<file path="config.mk">
export PLATFORM = ihp-sg13g2
export DESIGN_NAME = mem_arbiter
export DESIGN_NICKNAME = d
export VERILOG_FILES = /design/src/rtl/mem_arbiter.sv
export SDC_FILE = /design/constraint.sdc
export NUM_CORES = 1
export LEC_CHECK = 0
export BUFFER_PORTS_ARGS = -buffer_cell sg13g2_buf_2
export CORE_MARGIN = 25
export CORE_UTILIZATION = 37
export CTS_BUF_LIST = sg13g2_buf_16
export DETAILED_ROUTE_END_ITERATION = 8
export PLACE_DENSITY_LB_ADDON = 0.05
export SYNTH_ARGS = -nofsm -noshare
export SYNTH_HDL_FRONTEND = slang
export SYNTH_SLANG_ARGS = --single-unit
</file>
<file path="constraint.sdc">
create_clock -name clk -period 1.8 [get_ports clk]
set_input_delay 0.27 -clock clk [delete_from_list [all_inputs] [get_ports clk]]
set_output_delay 0.27 -clock clk [all_outputs]
set_load 0.01 [all_outputs]
</file>
<file path="src/rtl/mem_arbiter.sv">
// Two-port (fetch/data) arbiter onto a single in-order memory port.
// An in-flight tag FIFO records each grant's source and steers responses back to it.
module mem_arbiter #(
    parameter int DEPTH    = 4,
    parameter int MAX_DPRI = 3
) (
    input  logic        clk,
    input  logic        rst,
    input  logic        imemreq_val,
    output logic        imemreq_rdy,
    input  logic [31:0] imemreq_addr,
    output logic        imemresp_val,
    output logic [31:0] imemresp_data,
    input  logic        dmemreq_val,
    output logic        dmemreq_rdy,
    input  logic        dmemreq_type,
    input  logic [31:0] dmemreq_addr,
    input  logic [31:0] dmemreq_wdata,
    output logic        dmemresp_val,
    output logic [31:0] dmemresp_data,
    output logic        memreq_val,
    input  logic        memreq_rdy,
    output logic        memreq_type,
    output logic [31:0] memreq_addr,
    output logic [31:0] memreq_wdata,
    input  logic        memresp_val,
    input  logic [31:0] memresp_data,
    output logic        err_orphan
);
    localparam int PW = $clog2(DEPTH);
    localparam int CW = PW + 1;
    localparam int SW = $clog2(MAX_DPRI + 1);

    typedef struct packed {
        logic        typ;
        logic [31:0] addr;
        logic [31:0] wdata;
    } req_t;

    logic [DEPTH-1:0] tags;
    logic [PW-1:0]    rd_ptr, wr_ptr;
    logic [CW-1:0]    count;
    logic [SW-1:0]    dstreak;
    logic             can_issue, sel_data, fire, pop;
    req_t             req;

    always_comb begin
        can_issue = (count < CW'(DEPTH)) & ~rst;
        // Data wins ties until the streak saturates, then fetch gets one grant.
        sel_data  = dmemreq_val & (~imemreq_val | (dstreak != SW'(MAX_DPRI)));
        memreq_val = can_issue & (imemreq_val | dmemreq_val);
        fire       = memreq_val & memreq_rdy;
        req = '0;
        if (!rst) begin
            if (sel_data)
                req = '{dmemreq_type, dmemreq_addr, dmemreq_wdata};
            else if (imemreq_val)
                req = '{1'b0, imemreq_addr, 32'h0};
        end
        memreq_type  = req.typ;
        memreq_addr  = req.addr;
        memreq_wdata = req.wdata;
        dmemreq_rdy  = fire & sel_data;
        imemreq_rdy  = fire & ~sel_data;
        pop           = memresp_val & (count != '0) & ~rst;
        imemresp_val  = pop & ~tags[rd_ptr];
        dmemresp_val  = pop & tags[rd_ptr];
        imemresp_data = rst ? 32'h0 : memresp_data;
        dmemresp_data = rst ? 32'h0 : memresp_data;
    end

    always_ff @(posedge clk or posedge rst) begin
        if (rst) begin
            tags       <= '0;
            rd_ptr     <= '0;
            wr_ptr     <= '0;
            count      <= '0;
            dstreak    <= '0;
            err_orphan <= 1'b0;
        end else begin
            if (fire) begin
                tags[wr_ptr] <= sel_data;
                wr_ptr       <= wr_ptr + PW'(1);
            end
            if (pop)
                rd_ptr <= rd_ptr + PW'(1);
            case ({fire, pop})
                2'b10:   count <= count + CW'(1);
                2'b01:   count <= count - CW'(1);
                default: count <= count;
            endcase
            if (memresp_val && count == '0)
                err_orphan <= 1'b1;
            if (fire && sel_data && imemreq_val) begin
                if (dstreak != SW'(MAX_DPRI))
                    dstreak <= dstreak + SW'(1);
            end else if ((fire && !sel_data) || !imemreq_val) begin
                dstreak <= '0;
            end
        end
    end
endmodule

</file>
<file path="ihp-sg13g2_excerpts/config.mk">
# From ihp-sg13g2/config.mk (excerpt)
# A value set with ?= is a default, which the design's own settings replace.
export DONT_USE_CELLS += \
sg13g2_lgcp_1 \
sg13g2_sighold \
sg13g2_slgcp_1 \
sg13g2_dfrbp_2
export CORE_MARGIN ?= 17.5
export PLACE_DENSITY ?= 0.65
export MIN_ROUTING_LAYER    ?= Metal2
export MAX_ROUTING_LAYER    ?= Metal5
</file>
<file path="ihp-sg13g2_excerpts/tech.lef">
# From ihp-sg13g2/lef/sg13g2_tech.lef (excerpt)
LAYER Metal2
  TYPE ROUTING ;
  DIRECTION VERTICAL ;
  PITCH 0.48 ;
  WIDTH 0.20 ;
END Metal2
LAYER Metal3
  TYPE ROUTING ;
  DIRECTION HORIZONTAL ;
  PITCH 0.42 ;
  WIDTH 0.20 ;
END Metal3
LAYER Metal4
  TYPE ROUTING ;
  DIRECTION VERTICAL ;
  PITCH 0.48 ;
  WIDTH 0.20 ;
END Metal4
LAYER Metal5
  TYPE ROUTING ;
  DIRECTION HORIZONTAL ;
  PITCH 0.42 ;
  WIDTH 0.20 ;
END Metal5
# From ihp-sg13g2/lef/sg13g2_stdcell.lef (excerpt)
SITE CoreSite
  CLASS CORE ;
  SIZE 0.48 BY 3.78 ;
END CoreSite
</file>
<file path="ihp-sg13g2_excerpts/setRC.tcl">
# From ihp-sg13g2/setRC.tcl (excerpt)
# kohm/um and pF/um, for estimates until the routed wires are extracted.
set_layer_rc -layer Metal2 -resistance 2.53519E-03 -capacitance 1.69121E-04
set_layer_rc -layer Metal3 -resistance 1.54329E-03 -capacitance 1.82832E-04
set_layer_rc -layer Metal4 -resistance 6.31424E-04 -capacitance 1.66454E-04
set_layer_rc -layer Metal5 -resistance 6.84051E-04 -capacitance 8.57431E-05
set_wire_rc -signal -resistance 2.07259E-03 -capacitance 1.73072E-04
set_wire_rc -clock -resistance 2.48603E-03 -capacitance 1.44812E-04
</file>
<file path="ihp-sg13g2_excerpts/cells.lib">
/* Parts of the Liberty data used for synthesis and timing (excerpt, values as in the source).
   Cells: for some kinds of gate, the type with the most total area after synthesis (run 1). It also
   covers part of the worst setup path after layout (run 1). Some of that path's arcs have their
   delay table, in full. Other cells, attributes and tables are omitted. */
/* ihp-sg13g2/lib/sg13g2_stdcell_typ_1p20V_25C.lib */
library (sg13g2_stdcell_typ_1p20V_25C) {
  delay_model : table_lookup;
  capacitive_load_unit (1,pf);
  leakage_power_unit : "1pW";
  time_unit : "1ns";
  voltage_unit : "1V";
  nom_temperature : 25;
  nom_voltage : 1.2;
  operating_conditions (sg13g2_stdcell_typ_1p20V_25C) {
    process : 1;
    temperature : 25;
    voltage : 1.2;
  }
  lu_table_template (TIMING_DELAY_7x7ds1) {
    variable_1 : input_net_transition;
    variable_2 : total_output_net_capacitance;
  }
  cell (sg13g2_a21o_1) {
    area : 12.7008;
    cell_leakage_power : 158.296;
    pin (X) {
      direction : "output";
      function : "((A1*A2)+B1)";
    }
    pin (A1) {
      direction : "input";
      capacitance : 0.00271758;
    }
    pin (A2) {
      direction : "input";
      capacitance : 0.00280734;
    }
    pin (B1) {
      direction : "input";
      capacitance : 0.00263163;
    }
  }
  cell (sg13g2_and2_1) {
    area : 9.072;
    cell_leakage_power : 137.61;
    pin (X) {
      direction : "output";
      function : "(A*B)";
    }
    pin (A) {
      direction : "input";
      capacitance : 0.00254256;
    }
    pin (B) {
      direction : "input";
      capacitance : 0.00253612;
    }
  }
  cell (sg13g2_buf_1) {
    area : 7.2576;
    cell_leakage_power : 110.317;
    pin (X) {
      direction : "output";
      function : "A";
    }
    pin (A) {
      direction : "input";
      capacitance : 0.00226339;
    }
  }
  cell (sg13g2_buf_2) {
    area : 9.072;
    pin (X) {
      direction : "output";
      function : "A";
      timing () {
        related_pin : "A";
        timing_sense : positive_unate;
        timing_type : combinational;
        cell_rise (TIMING_DELAY_7x7ds1) {
          index_1 ("0.0186, 0.0966, 0.174, 0.3294, 0.6408, 1.263, 2.5074");
          index_2 ("0.001, 0.0468, 0.078, 0.1296, 0.216, 0.36, 0.6");
          values ( \
            "0.0560683, 0.126202, 0.169967, 0.241918, 0.362315, 0.562233, 0.895548", \
            "0.0935084, 0.164723, 0.20844, 0.280341, 0.400506, 0.601202, 0.934418", \
            "0.117733, 0.190429, 0.234213, 0.306203, 0.42641, 0.626761, 0.960431", \
            "0.152792, 0.229717, 0.272788, 0.344359, 0.46425, 0.664215, 0.997503", \
            "0.200937, 0.287749, 0.330368, 0.401223, 0.520785, 0.719891, 1.05289", \
            "0.26609, 0.368462, 0.411913, 0.48229, 0.601108, 0.800279, 1.13212", \
            "0.354724, 0.48041, 0.528316, 0.600564, 0.719995, 0.917843, 1.24889" \
          );
        }
      }
    }
    pin (A) {
      direction : "input";
      capacitance : 0.00261926;
    }
  }
  cell (sg13g2_dfrbpq_1) {
    area : 48.9888;
    cell_leakage_power : 510.516;
    pin (Q) {
      direction : "output";
      function : "IQ";
    }
    pin (CLK) {
      direction : "input";
      capacitance : 0.00276968;
    }
    pin (D) {
      direction : "input";
      capacitance : 0.00141962;
    }
    pin (RESET_B) {
      direction : "input";
      capacitance : 0.00508666;
    }
    ff (IQ,IQN) {
      clear : "RESET_B'";
      clocked_on : "CLK";
      next_state : "D";
    }
  }
  cell (sg13g2_nand3_1) {
    area : 9.072;
    pin (Y) {
      direction : "output";
      function : "!(A*B*C)";
      timing () {
        related_pin : "C";
        timing_sense : negative_unate;
        timing_type : combinational;
        cell_rise (TIMING_DELAY_7x7ds1) {
          index_1 ("0.0186, 0.0966, 0.174, 0.3294, 0.6408, 1.263, 2.5074");
          index_2 ("0.001, 0.0234, 0.039, 0.0648, 0.108, 0.18, 0.3");
          values ( \
            "0.0313866, 0.0958941, 0.139441, 0.211636, 0.330721, 0.53022, 0.861751", \
            "0.0617536, 0.139592, 0.184045, 0.255866, 0.375537, 0.575159, 0.906614", \
            "0.0792797, 0.175198, 0.224006, 0.298042, 0.417999, 0.617091, 0.948859", \
            "0.102656, 0.231595, 0.291776, 0.376799, 0.503878, 0.705288, 1.03718", \
            "0.132787, 0.314283, 0.394878, 0.504831, 0.656829, 0.876483, 1.21634", \
            "0.167397, 0.421963, 0.536974, 0.685804, 0.887002, 1.15827, 1.54223", \
            "0.202573, 0.555001, 0.719473, 0.935239, 1.21367, 1.58174, 2.07117" \
          );
        }
      }
    }
    pin (A) {
      direction : "input";
      capacitance : 0.00287977;
    }
    pin (B) {
      direction : "input";
      capacitance : 0.00300949;
    }
    pin (C) {
      direction : "input";
      capacitance : 0.00297917;
    }
  }
  cell (sg13g2_nor2b_1) {
    area : 9.072;
    cell_leakage_power : 130.258;
    pin (Y) {
      direction : "output";
      function : "!(A+!B_N)";
    }
    pin (A) {
      direction : "input";
      capacitance : 0.00292348;
    }
    pin (B_N) {
      direction : "input";
      capacitance : 0.00226593;
    }
  }
}
</file>
# Yosys cells after proc, flatten, opt, wreduce, memory -nomap -nowiden
# Cells that the tools add are included.
[word_totals]
regBits = 14
input_bits = 135
[op_classes]
n_addsub = 5
order_cmp = 4
eq_ne = 4
n_mux = 13
bitwise_logic = 16
reduce_logical = 13
[ops]
columns = ["op", "count"]
rows = [
  ["two-way mux 65 bit", 2],
  ["two-way mux 64 bit", 1],
  ["two-way mux 32 bit", 1],
  ["bitwise AND 1 bit", 10],
  ["adder 2 x 1 -> 2 bit, second input constant", 3],
  ["< comparator 2 x 3 -> 1 bit, second input constant", 2],
  ["two-way mux 2 bit", 3],
  ["one-hot mux 3 bit (2 select lines)", 1],
  ["logical AND 1 bit", 5],
  ["bitwise mux 4 bit", 1],
  ["NOT 1 bit", 4],
  ["nonzero test 2 bit", 2],
  ["adder 3 x 1 -> 3 bit, second input constant", 1],
  ["logical NOT 3 bit", 1],
  ["< comparator 3 bit, second input constant", 1],
  ["nonzero test 3 bit", 1],
  ["subtractor 3 x 1 -> 3 bit, second input constant", 1],
  ["binary-select mux 1 bit (select 2 bit)", 1],
  ["demux 1 bit (select 2 bit)", 1],
  ["== test 2 x 1 -> 1 bit, second input constant", 1],
  ["== test 2 bit, second input constant", 1],
  [">= comparator 2 x 1 -> 1 bit, second input constant", 1],
  ["logical NOT 1 bit", 2],
  ["two-way mux 1 bit", 2],
  ["other kinds (5)", 6],
]

# Depth between registers and ports, before layout
# Gate-level depths: netlist (run 1).
[depth]
word_depth = 8
ltp_mapped = 7
depth_no_buf = 4

# Least setup slack after synthesis (run 1)
# Ideal clock, no wire load.
[synth_timing]
path_kind = "input port to output port"
startpoint = "input port rst"
endpoint = "output port memreq_addr[15]"
t_arrival_ps = 1049
required_time_ps = 1530
setup_slack_ps = 481
stages = 6
path_buffers = 3
path_cell_list = "buf_4 > inv_1 > and2_1 > buf_8 > buf_8 > a21o_1"
[synth_between]
elab_chain_cells = 1
[synth_rtl]
columns = ["element", "line_no", "source"]
rows = [
  ["start: declaration", "8", "input logic rst,"],
  ["two-way mux 65 bit", "54", "if (!rst) begin"],
  ["end: declaration", "24", "output logic [31:0] memreq_addr,"],
]
# Every way passes these cells.

# Worst setup path in the final report (run 1)
[layout_timing]
startpoint = "input port imemreq_val"
endpoint = "output port memreq_wdata[31]"
[layout_between]
elab_chain_cells = 5
[layout_rtl]
columns = ["element", "line_no", "source"]
rows = [
  ["start: declaration", "9", "input logic imemreq_val,"],
  ["NOT 1 bit", "50", "sel_data = dmemreq_val & (~imemreq_val | (dstreak != SW'(MAX_DPRI)));"],
  ["OR 1 bit", "50", ""],
  ["bitwise AND 1 bit", "50", ""],
  ["two-way mux 65 bit", "55", "if (sel_data)"],
  ["two-way mux 65 bit", "54", ""],
  ["end: declaration", "25", "output logic [31:0] memreq_wdata,"],
]
# Every way passes these cells.

# Use of the excerpt's cells after synthesis (run 1)
[synth_cell_usage]
columns = ["cell_type", "count", "total_area_um2"]
rows = [
  ["dfrbpq_1", 14, 685.8],
  ["and2_1", 70, 635.0],
  ["a21o_1", 33, 419.1],
  ["nor2b_1", 34, 308.4],
  ["buf_1", 35, 254.0],
  ["buf_2", 4, 36.3],
  ["nand3_1", 4, 36.3],
  ["other types (22)", 53, 702.2],
  ["total", 247, 3077.2],
]

# Worst setup path after layout (run 1), arc by arc
# Extracted parasitics: loads include the wires, and delays are computed at the effective capacitance, not at the whole load.
[layout_path_start]
path_kind = "input port to output port"
input_arrival_ns = 0.2700
[layout_arcs]
columns = ["cell_type", "arc", "edges", "input_wire_delay_ns", "input_transition_ns", "fanout", "output_load_pF", "cell_delay_ns"]
rows = [
  ["buf_2", "A->X", "fall->fall", 0.0001, 0.0001, 4, 0.0170, 0.0737],
  ["nand3_1", "C->Y", "fall->rise", 0.0001, 0.0373, 1, 0.0029, 0.0445],
  ["and2_1", "B->X", "rise->rise", 0.0000, 0.0378, 7, 0.0286, 0.1618],
  ["and2_1", "B->X", "rise->rise", 0.0005, 0.1237, 8, 0.0332, 0.2061],
  ["buf_1", "A->X", "rise->rise", 0.0006, 0.1420, 6, 0.0242, 0.1640],
  ["buf_1", "A->X", "rise->rise", 0.0003, 0.1055, 8, 0.0311, 0.1730],
  ["and2_1", "B->X", "rise->rise", 0.0003, 0.1326, 1, 0.0089, 0.1364],
  ["buf_2", "A->X", "rise->rise", 0.0001, 0.0497, 1, 0.0140, 0.0910],
]
[layout_path_end]
t_arrival_ns = 1.3228
required_time_ns = 1.5300
setup_slack_ns = 0.2072

==> impl_metrics.json, run 1 <==
{
  "synth.area.top_cells": "sg13g2_dfrbpq_1, sg13g2_and2_1, sg13g2_a21o_1, sg13g2_nor2b_1, sg13g2_buf_1",
  "syn-cell-area_mm2": 0.00308,
  "hp-class": "reg -> reg",
  "clock_slew_at_reported_path_ffs_ns": 0.02,
  "worstSetupPathType": "in -> out",
  "place.detailed.instances": 490,
  "gp_routability_congestion": 0.701,
  "setup_violations": 0,
  "chipWidth_um": 141,
  "aggregate_global_route_resource_usage_pct": 10.5,
  "clock_path_buffers": 2,
  "wl_mm": 16.4,
  "grt_start_max_net_pins": 9,
  "synth_nets": 382,
  "postCtsSetupBuffers": 0,
  "cp-start-kind": "input port",
  "detailedPlacementHpwl_mm": 15.2,
  "groute.layer.metal4.usage_pct": 0.305,
  "cellLeakagePower_nw": 203,
  "worstRegToRegCells": 4,
  "ys_seq_area_share_pct": 22.3,
  "unrepaired_setup_endpoints_after_global_routing": "no",
  "worst_hold_path.endpoint": "err_orphan",
  "power.density_mw_per_mm2": 282,
  "timing_max_transition_violations_final": 0,
  "synthDominantCellAreaShare_pct": 22.3,
  "synth-warning-count": 1,
  "busiest_layer": "Metal2",
  "yosysUniqueCellTypes": 29,
  "critPathCaptureType": "primary output",
  "dr.first_iter.drc_count": 142,
  "fp-row-count": 23,
  "run_status": "completed",
  "drive_gt1_share_pct": 57.0,
  "htreeDepth": 1,
  "fin_setup_tns_ns": 0,
  "routed_wire_length_per_instance_um": 33.2,
  "grt_first_pass_wirelength_mm": 21.8,
  "worstSkewPairLatency_ns": 0.12,
  "vias_per_cell": 4.92,
  "grt_antenna_before_repair": 0,
  "critical_path.reg2reg.startpoint": "count[2]",
  "drt_pass1_iterations": 4,
  "max_clock_freq_ghz": 0.628,
  "critPathRequiredTime_ns": 1.53,
  "io-pin-count": 270,
  "worstMarginPinSlew_ns": 0.312,
  "antenna-diode-count": 0,
  "number_of_clock_sinks": 14,
  "power.ir.vdd_worst_mv": 6.75,
  "number_of_max_fanout_violations_in_the_final_report": 0,
  "first_global_vias": 2416,
  "core_area_mm2": 0.00789,
  "num_tap_cells": 0,
  "worstHoldPathCells": 1,
  "metal3_usage_pct": 16.4,
  "top_cell_type_by_total_area_after_synthesis": "sg13g2_dfrbpq_1",
  "num_vias": 2427,
  "fin_nets": 630,
  "drt_drc_violations_left": 0,
  "timing.final.crit_period_ns": 1.59,
  "synth.avg_cell_area_um2": 12.5,
  "grt.metal2_usage_pct": 26.7,
  "final-hold-violation-count": 0,
  "layout-area-overhead-vs-synth_pct": 73.6,
  "maximum_fanout_along_the_worst_path": 8,
  "layout_worst_path_cycle_share_pct": 88.5,
  "die_h_um": 141,
  "worst_clock_skew_ns": 0.000931,
  "ctsResizeCount": 0,
  "post_synth_inst_count": 247,
  "ant_nets": 0,
  "fin_worst_hold_slack_ns": 0.282,
  "cts_buffers": 3,
  "worst_r2r_endpoint": "tags[1]",
  "crit_arrival_ns": 1.32,
  "initial_core_util_pct": 39.0,
  "clock_tree_from_tritoncts": "built",
  "io_buffer_count": 269,
  "globalRouteOverflowTotal": 0,
  "clock-root-buffer": "sg13g2_buf_16",
  "floorplan.die_area_mm2": 0.0199,
  "rrSetupSlack_ns": 0.62,
  "ys_seq_elements": 14,
  "post_cts_hold_buffer_count": 0,
  "slew-limit-headroom_pct": 87.6,
  "instances_no_fill": 493,
  "min-delay-start": "err_orphan",
  "maxCapViolations": 0
}
[area by class of cell]
type	count	area, um2
Fill cell	428	2550
Multi-Input combinational cell	180	1890
Sequential cell	14	686
Inverter	5	29.0
Timing Repair Buffer	291	2600
Clock buffer	3	136
[cells in the mapped netlist]
cell type and count:
sg13g2_and2_1 70, sg13g2_buf_1 35, sg13g2_nor2b_1 34, sg13g2_a21o_1 33, sg13g2_dfrbpq_1 14, sg13g2_buf_8 6
sg13g2_nand2_1 6, sg13g2_mux2_1 5, sg13g2_buf_2 4, sg13g2_inv_1 4, sg13g2_nand3_1 4, sg13g2_nor3_1 4
sg13g2_o21ai_1 4, sg13g2_buf_4 3, sg13g2_a21oi_1 2, sg13g2_nand4_1 2, sg13g2_nor2_1 2, sg13g2_nor3_2 2
sg13g2_xnor2_1 2, sg13g2_xor2_1 2, sg13g2_a21oi_2 1, sg13g2_inv_2 1, sg13g2_mux4_1 1, sg13g2_nand2b_1 1
sg13g2_nand2b_2 1, sg13g2_nand3b_1 1, sg13g2_nor2_2 1, sg13g2_nor4_2 1, sg13g2_or4_1 1
[critical path, cell delays in order]
cell and delay, ns:
sg13g2_buf_2 0.07, sg13g2_nand3_1 0.04, sg13g2_and2_1 0.16, sg13g2_and2_1 0.21, sg13g2_buf_1 0.16, sg13g2_buf_1 0.17, sg13g2_and2_1 0.14, sg13g2_buf_2 0.09
[through the flow]
| step | setup WS [ns] | instance area (um2) | power [mW] | utilization, % |
|---|---|---|---|---|
| floorplan | 0.481 | 3080 | 0.934 | - |
| global placement | 0.268 | 5210 | 1.18 | 66.0 |
| detailed placement | 0.226 | 5210 | 1.19 | 66.0 |
| CTS | 0.218 | 5340 | 1.52 | 67.7 |
| global route | 0.0996 | 5340 | 1.58 | 67.7 |
| finish | 0.207 | 5340 | 1.51 | 67.7 |
[registers in the layout, summed over array words and instances, names as in the netlist]
name and flops:
tags 4, wr_ptr 2, err_orphan 1, rd_ptr 2
count 3, dstreak 2
[routing by layer]
layer   wire length, um  vias to the layer above
Metal3             7120                       49
Metal5                5                        -
Metal2             8950                     1108
Metal4              319                        2
Metal1                -                     1268
[worst max-delay path by stage]
stage,start,to,cells past startpoint
final,imemreq_val,memreq_wdata[31],8
after global routing,imemreq_val,memreq_wdata[31],8
after CTS,imemreq_val,memreq_wdata[31],8
after detailed placement,imemreq_val,memreq_wdata[31],8
after global placement,imemreq_val,memreq_wdata[31],8
after floorplan,rst,memreq_addr[15],6
[where the power goes]
part           internal, mW  switching, mW  total, mW
clock network         0.242         0.0811      0.324
registers             0.589         0.0720      0.661
logic                 0.300          0.224      0.524
total                  1.13          0.377       1.51
[cells in the final DEF, fill, tap and decap left out]
cell type	instances
sg13g2_xor2_1	2
sg13g2_nor3_2	2
sg13g2_mux4_1	1
sg13g2_nand2b_2	1
sg13g2_a21o_1	33
sg13g2_buf_1	20
sg13g2_mux2_1	5
sg13g2_nand4_1	2
sg13g2_nand2b_1	1
sg13g2_buf_16	3
sg13g2_nor3_1	4
sg13g2_a21oi_1	2
sg13g2_nand3_1	4
sg13g2_a21oi_2	1
sg13g2_inv_2	1
sg13g2_nand3b_1	1
sg13g2_and2_1	70
sg13g2_dfrbpq_1	14
sg13g2_o21ai_1	4
sg13g2_inv_1	4
sg13g2_xnor2_1	2
sg13g2_buf_2	271
sg13g2_nor2b_1	34
sg13g2_nand2_1	6
sg13g2_nor2_2	1
sg13g2_nor2_1	2
sg13g2_nor4_2	1
sg13g2_or4_1	1
[logic make-up after synthesis]
group,Yosys count,synth area share (%)
AO/OA/AOI/OAI,40,15.9
XOR/XNOR,4,1.89
buffers and inverters,53,16.4
flip-flops,14,22.3
multiplexers,6,4.19
AND/OR/NAND/NOR,130,39.4
Power figures use the tool's default switching activity.
==> run 2: changes to the inputs <==
Settings changed: CORE_UTILIZATION 37 to 34, CTS_CLUSTER_SIZE from default to 5, SETUP_SLACK_MARGIN from default to 0.2.
Clock period 1.8 ns to 1.5 ns, I/O delays scaled along.
==> run 2 against run 1 <==
  * Sequential cell count is the same
  * Via count fell by 0.74%
  * Core utilization shrank 3.1 points
  * Register-to-register slack lost 0.24 ns
  * Global-route usage shrank 0.67 points
  * Die area up 5.7%
  * Wire length up 1.0%
  * Worst hold slack about the same
  * Clock power is 22% higher
  * Power grew 22%
  * Clock skew barely moved
==> impl_metrics.json, run 2 (same netlist as run 1, synthesis figures left out) <==
{
  "run_status": "completed",
  "number_of_clock_sinks": 14,
  "final_util_pct": 64.6,
  "min-delay-start": "err_orphan",
  "postPlaceCellArea_mm2": 0.00522,
  "fin_nets": 638,
  "max_clock_freq_ghz": 0.795,
  "maxCapViolations": 0,
  "layout_worst_path_cycle_share_pct": 83.9,
  "cts_buffers": 3,
  "critPathRequiredTime_ns": 1.27,
  "grt_start_max_net_pins": 9,
  "power_switching_uw": 462,
  "worst_hold_path.endpoint": "err_orphan",
  "first_global_vias": 2406,
  "largest_reg_flops": 4,
  "aggregate_global_route_resource_usage_pct": 9.86,
  "die_h_um": 145,
  "final-hold-violation-count": 0,
  "fin_setup_tns_ns": 0,
  "worstMarginPinSlew_ns": 0.257,
  "layout-area-overhead-vs-synth_pct": 80.2,
  "hp-class": "reg -> reg",
  "layout.cells.most_common_list": "sg13g2_buf_2, sg13g2_and2_1, sg13g2_nor2b_1, sg13g2_a21o_1, sg13g2_buf_1",
  "initial_core_util_pct": 35.9,
  "critical_path.reg2reg.startpoint": "count[2]",
  "power.share.sequential_pct": 43.0,
  "slew-limit-headroom_pct": 89.8,
  "critPathCaptureType": "primary output",
  "worstHoldPathCells": 1,
  "worstSkewPairLatency_ns": 0.12,
  "io_buffer_count": 269,
  "vias_per_cell": 4.81,
  "timing_max_transition_violations_final": 0,
  "grt_first_pass_wirelength_mm": 21.8,
  "cellLeakagePower_nw": 237,
  "floorplan.die_area_mm2": 0.0211,
  "timing.final.crit_period_ns": 1.26,
  "chipWidth_um": 145,
  "ant_nets": 0,
  "core_area_mm2": 0.00858,
  "setup_violations": 0,
  "power.share.switching_pct": 25.1,
  "htreeDepth": 1,
  "drive_gt1_share_pct": 58.7,
  "num-fill-cells": 477,
  "setup.worst_path.start": "dstreak[1]",
  "post_cts_hold_buffer_count": 0,
  "clock-root-buffer": "sg13g2_buf_16",
  "worst_clock_skew_ns": 0.000968,
  "io-pin-count": 270,
  "clock_path_buffers": 2,
  "clock_tree_from_tritoncts": "built",
  "cp-start-kind": "register",
  "power.ir.vdd_worst_mv": 9.16,
  "combinationalPowerShare_pct": 35.6,
  "antenna-diode-count": 0,
  "power.density_mw_per_mm2": 332,
  "drt_drc_violations_left": 0,
  "top_register": "tags",
  "unrepaired_setup_endpoints_after_global_routing": "yes",
  "portion_of_total_power_attributed_to_the_clock_network_pct": 21.4,
  "report.power.total_mw": 1.84,
  "number_of_max_fanout_violations_in_the_final_report": 0,
  "layout.cells.most_common": "sg13g2_buf_2",
  "rrSetupSlack_ns": 0.38,
  "fin_worst_hold_slack_ns": 0.282,
  "worstRegToRegCells": 4,
  "clock_slew_at_reported_path_ffs_ns": 0.02,
  "drt_pass1_iterations": 4,
  "cell_internal_pwr_mw": 1.38,
  "grt_antenna_before_repair": 0,
  "gp_routability_congestion": 0.671,
  "reg_top3": "tags (4), count (3)",
  "crit_arrival_ns": 1.03,
  "routed_wire_length_per_instance_um": 33.1,
  "fp-row-count": 24,
  "maximum_fanout_along_the_worst_path": 8,
  "dr.first_iter.drc_count": 117,
  "detailedPlacementHpwl_mm": 14.9,
  "num_vias": 2409,
  "num_tap_cells": 0,
  "worst_r2r_endpoint": "count[1]",
  "wl_mm": 16.6,
  "total_non_filler_cell_area_in_the_finished_layout_mm2": 0.00554,
  "worstSetupPathType": "reg -> out",
  "globalRouteOverflowTotal": 0
}
## run 2: what timing repair did
action	CTS	global route
resized for setup	11	15
hold endpoints to repair	0	0
setup buffers	1	5
pin swaps	3	13
setup endpoints to repair	56	52
## run 2: worst max-delay path by stage
stage                                  end  slack, ns  depth (start not counted)
after floorplan            memreq_addr[15]       0.27                          6
after global placement    memreq_wdata[11]       0.15                          8
after detailed placement  memreq_wdata[15]       0.09                          8
after CTS                 memreq_wdata[25]       0.18                          7
after global routing      memreq_wdata[10]       0.17                          7
final                     memreq_wdata[26]       0.24                          7
## run 2: metrics by stage
step           instances  setup WS [ns]
2_1_floorplan        247          0.271
3_5_place_dp         492         0.0852
5_1_grt              501          0.175
3_3_place_gp         492          0.145
4_1_cts              496          0.177
6_report             501          0.242
## run 2: layout make-up
class,instances,area [um2],area share (%)
timing repair buffer,299,2800,50.5
sequential,14,689,12.4
clock buffer,3,136,2.45
multi-input combinational,180,1890,34.1
inverter,5,29.0,0.524
## run 2: power groups by stage
stage          clock network [mW]  registers (mW)  logic (mW)
4_1_cts                     0.397           0.793       0.640
3_5_place_dp                    0           0.794       0.631
6_report                    0.394           0.790       0.656
3_3_place_gp                    0           0.792       0.626
5_1_grt                     0.412           0.807       0.711
2_1_floorplan                   0           0.778       0.343
## run 2: metal layers
metal,part of all wire [%],vias up,GRT usage (%),routed length (um)
Metal1,-,1283,-,-
Metal2,55,1088,24.9,9150
Metal3,43,38,15.5,7190
Metal4,1.3,0,0.128,215
Metal5,0,-,0,0
## run 2: critical path: stages (launching register included)
cell and delay, ns:
sg13g2_dfrbpq_2 0.20, sg13g2_nand3_1 0.11, sg13g2_and2_1 0.11, sg13g2_and2_2 0.14, sg13g2_buf_8 0.11, sg13g2_buf_16 0.08, sg13g2_and2_1 0.08, sg13g2_buf_2 0.09
==> run 3: changes to the inputs <==
Settings changed: ABC_AREA from default to 1, CORE_UTILIZATION 34 to 35.
Clock period 1.5 ns to 1.3 ns, I/O delays scaled along.
==> run 3 against run 2 <==
  * Via count rose by 14%
  * Register-to-register slack worse by 0.03 ns
  * Wire length rose by 2.7%
  * First-iteration DRC count is 9.4% higher
  * Core utilization rose by 4.0 points
  * Sequential power up 16%
  * Non-clock buffer count is 11 higher
  * Global-route usage grew 0.23 points
  * Power increased by 23%
  * Final cell count increased by 14%
  * Synthesized area increased by 3.2%
  * Critical path type unchanged
  * Sequential share of layout area shrank 0.72 points
==> impl_metrics.json, run 3 <==
{
  "hp-class": "in -> reg",
  "cellLeakagePower_nw": 216,
  "num-fill-cells": 483,
  "total_non_filler_cell_area_in_the_finished_layout_mm2": 0.00589,
  "synth_most_common_cell": "sg13g2_nor2b_1",
  "slew-limit-headroom_pct": 92.5,
  "synth.area.top_cells": "sg13g2_dfrbpq_1, sg13g2_nor2b_1, sg13g2_nand3_1, sg13g2_o21ai_1, sg13g2_buf_1",
  "num_tap_cells": 0,
  "ys_seq_area_share_pct": 21.6,
  "yosysUniqueCellTypes": 20,
  "drive_gt1_share_pct": 53.6,
  "unrepaired_setup_endpoints_after_global_routing": "yes",
  "layout.cells.most_common": "sg13g2_buf_2",
  "power.density_mw_per_mm2": 386,
  "power.ir.vdd_worst_mv": 7.08,
  "clock_slew_at_reported_path_ffs_ns": 0.02,
  "cts_buffers": 3,
  "clock_tree_from_tritoncts": "built",
  "aggregate_global_route_resource_usage_pct": 10.1,
  "post-place-ws_ns": 0.0270,
  "largest_reg_flops": 4,
  "synth.avg_cell_area_um2": 10.2,
  "timing.final.crit_period_ns": 1.25,
  "fp-row-count": 24,
  "fin_nets": 710,
  "maximum_fanout_along_the_worst_path": 4,
  "final.setup.worst_slack_ns": 0.0513,
  "wl_mm": 17.0,
  "ant_nets": 0,
  "clock_path_buffers": 2,
  "clock-root-buffer": "sg13g2_buf_16",
  "detailedPlacementHpwl_mm": 15.3,
  "drt_pass1_iterations": 4,
  "grt_antenna_before_repair": 0,
  "post_synth_inst_count": 310,
  "cell_internal_pwr_mw": 1.63,
  "htreeDepth": 1,
  "yosys-top-cells-count": "sg13g2_nor2b_1, sg13g2_inv_1, sg13g2_nand3_1",
  "dr.first_iter.drc_count": 128,
  "layout-area-overhead-vs-synth_pct": 85.4,
  "syn-cell-area_mm2": 0.00318,
  "critPathRequiredTime_ns": 1.11,
  "power.share.sequential_pct": 40.3,
  "initial_core_util_pct": 37.0,
  "setup_violations": 0,
  "run_status": "completed",
  "max_clock_freq_ghz": 0.801,
  "worstSkewPairLatency_ns": 0.12,
  "globalRouteOverflowTotal": 0,
  "cp-start-kind": "register",
  "grt_start_max_net_pins": 9,
  "timing_max_transition_violations_final": 0,
  "routed_wire_length_per_instance_um": 29.7,
  "combinationalPowerShare_pct": 39.8,
  "power.share.switching_pct": 28.2,
  "worstSetupPathType": "reg -> out",
  "io_buffer_count": 269,
  "top_register": "tags",
  "number_of_max_fanout_violations_in_the_final_report": 0,
  "die_h_um": 145,
  "io-pin-count": 270,
  "number_of_clock_sinks": 14,
  "postPlaceCellArea_mm2": 0.00541,
  "floorplan.die_area_mm2": 0.0211,
  "crit_arrival_ns": 1.05,
  "top_cell_type_by_total_area_after_synthesis": "sg13g2_dfrbpq_1",
  "critPathCaptureType": "primary output",
  "layout.cells.most_common_list": "sg13g2_buf_2, sg13g2_nor2b_1, sg13g2_inv_1, sg13g2_nand3_1, sg13g2_o21ai_1",
  "ys_seq_elements": 14,
  "core_area_mm2": 0.00858,
  "synth-warning-count": 1,
  "portion_of_total_power_attributed_to_the_clock_network_pct": 20.0,
  "final-hold-violation-count": 0,
  "maxCapViolations": 0,
  "synthDominantCellAreaShare_pct": 21.6,
  "final_util_pct": 68.6,
  "synth_nets": 445,
  "antenna-diode-count": 0,
  "worst_clock_skew_ns": 0.000531,
  "layout_worst_path_cycle_share_pct": 96.1,
  "num_vias": 2752,
  "first_global_vias": 2758,
  "dominantRegCellSynth": "sg13g2_dfrbpq_1",
  "gp_routability_congestion": 0.662,
  "drt_drc_violations_left": 0,
  "fin_setup_tns_ns": 0,
  "grt_first_pass_wirelength_mm": 22.8,
  "vias_per_cell": 4.80,
  "chipWidth_um": 145,
  "worstMarginPinSlew_ns": 0.188,
  "reg_top3": "tags (4), count (3)",
  "power_switching_uw": 641
}
==> run 3: final cells by class <==
type	count	area, um2	area share, %
multi-input cells	199	1800	30.5
clock buffers	3	136	2.31
inverters	47	263	4.47
repair buffers	310	3000	51.0
flip-flops and latches	14	689	11.7
==> run 3: power by group through the flow <==
| stage | logic (mW) | registers [mW] | clock network (mW) |
|---|---|---|---|
| floorplan | 0.477 | 0.900 | 0 |
| global placement | 0.830 | 0.918 | 0 |
| detailed placement | 0.850 | 0.921 | 0 |
| CTS | 0.882 | 0.917 | 0.457 |
| global route | 0.988 | 0.932 | 0.467 |
| finish | 0.903 | 0.915 | 0.453 |
==> run 3: path summary, 6_finish.rpt <==
kind                        startpoint             end  slack [ns]  cells after the start
hold reg to reg             err_orphan      err_orphan        0.28                      1
min in group asynchronous          rst        count[2]        0.37                      2
hold / removal             memresp_val      err_orphan        0.27                      3
max in group asynchronous          rst       rd_ptr[1]        0.68                      3
setup / recovery            dstreak[1]  memreq_addr[1]        0.05                      9
setup reg to reg              count[0]        count[1]        0.35                      7
==> run 3: per-stage QoR <==
step | std cells | hold slack, ns | power [mW]
final | 573 | 0.271 | 2.27
after global routing | 573 | 0.297 | 2.39
after CTS | 569 | 0.265 | 2.26
after detailed placement | 561 | 0.279 | 1.77
after global placement | 561 | 0.271 | 1.75
after floorplan | 310 | 0.260 | 1.38
==> run 3: kinds of logic (layout without fill, tap and decap cells) <==
group / after synthesis / count (layout) / synth area share (%)
XOR/XNOR: 4 / 4 / 1.83
AO/OA/AOI/OAI: 40 / 40 / 11.4
AND/OR/NAND/NOR: 155 / 155 / 43.1
buffers and inverters: 97 / 360 / 22.1
flip-flops: 14 / 14 / 21.6
==> run 3: routing by layer <==
metal	up-vias	wire (um)	track usage (%)
Metal5	-	0	0
Metal4	0	253	0.149
Metal3	40	7310	16.0
Metal2	1246	9450	25.2
Metal1	1466	-	-
==> run 3: worst max-delay path: stages (launching register included) <==
cell	delay (ns)
sg13g2_dfrbpq_2	0.19
sg13g2_nand3_1	0.05
sg13g2_nand2_2	0.08
sg13g2_inv_4	0.03
sg13g2_nand2_2	0.07
sg13g2_buf_4	0.10
sg13g2_buf_8	0.08
sg13g2_buf_8	0.07
sg13g2_o21ai_1	0.11
sg13g2_buf_2	0.12
==> run 3: timing repair <==
item	in CTS	in global routing
endpoints found under the setup margin	65	74
hold buffers	0	0
resized for setup	26	15
setup buffers	5	4
pin swaps	3	6
cloned	0	0
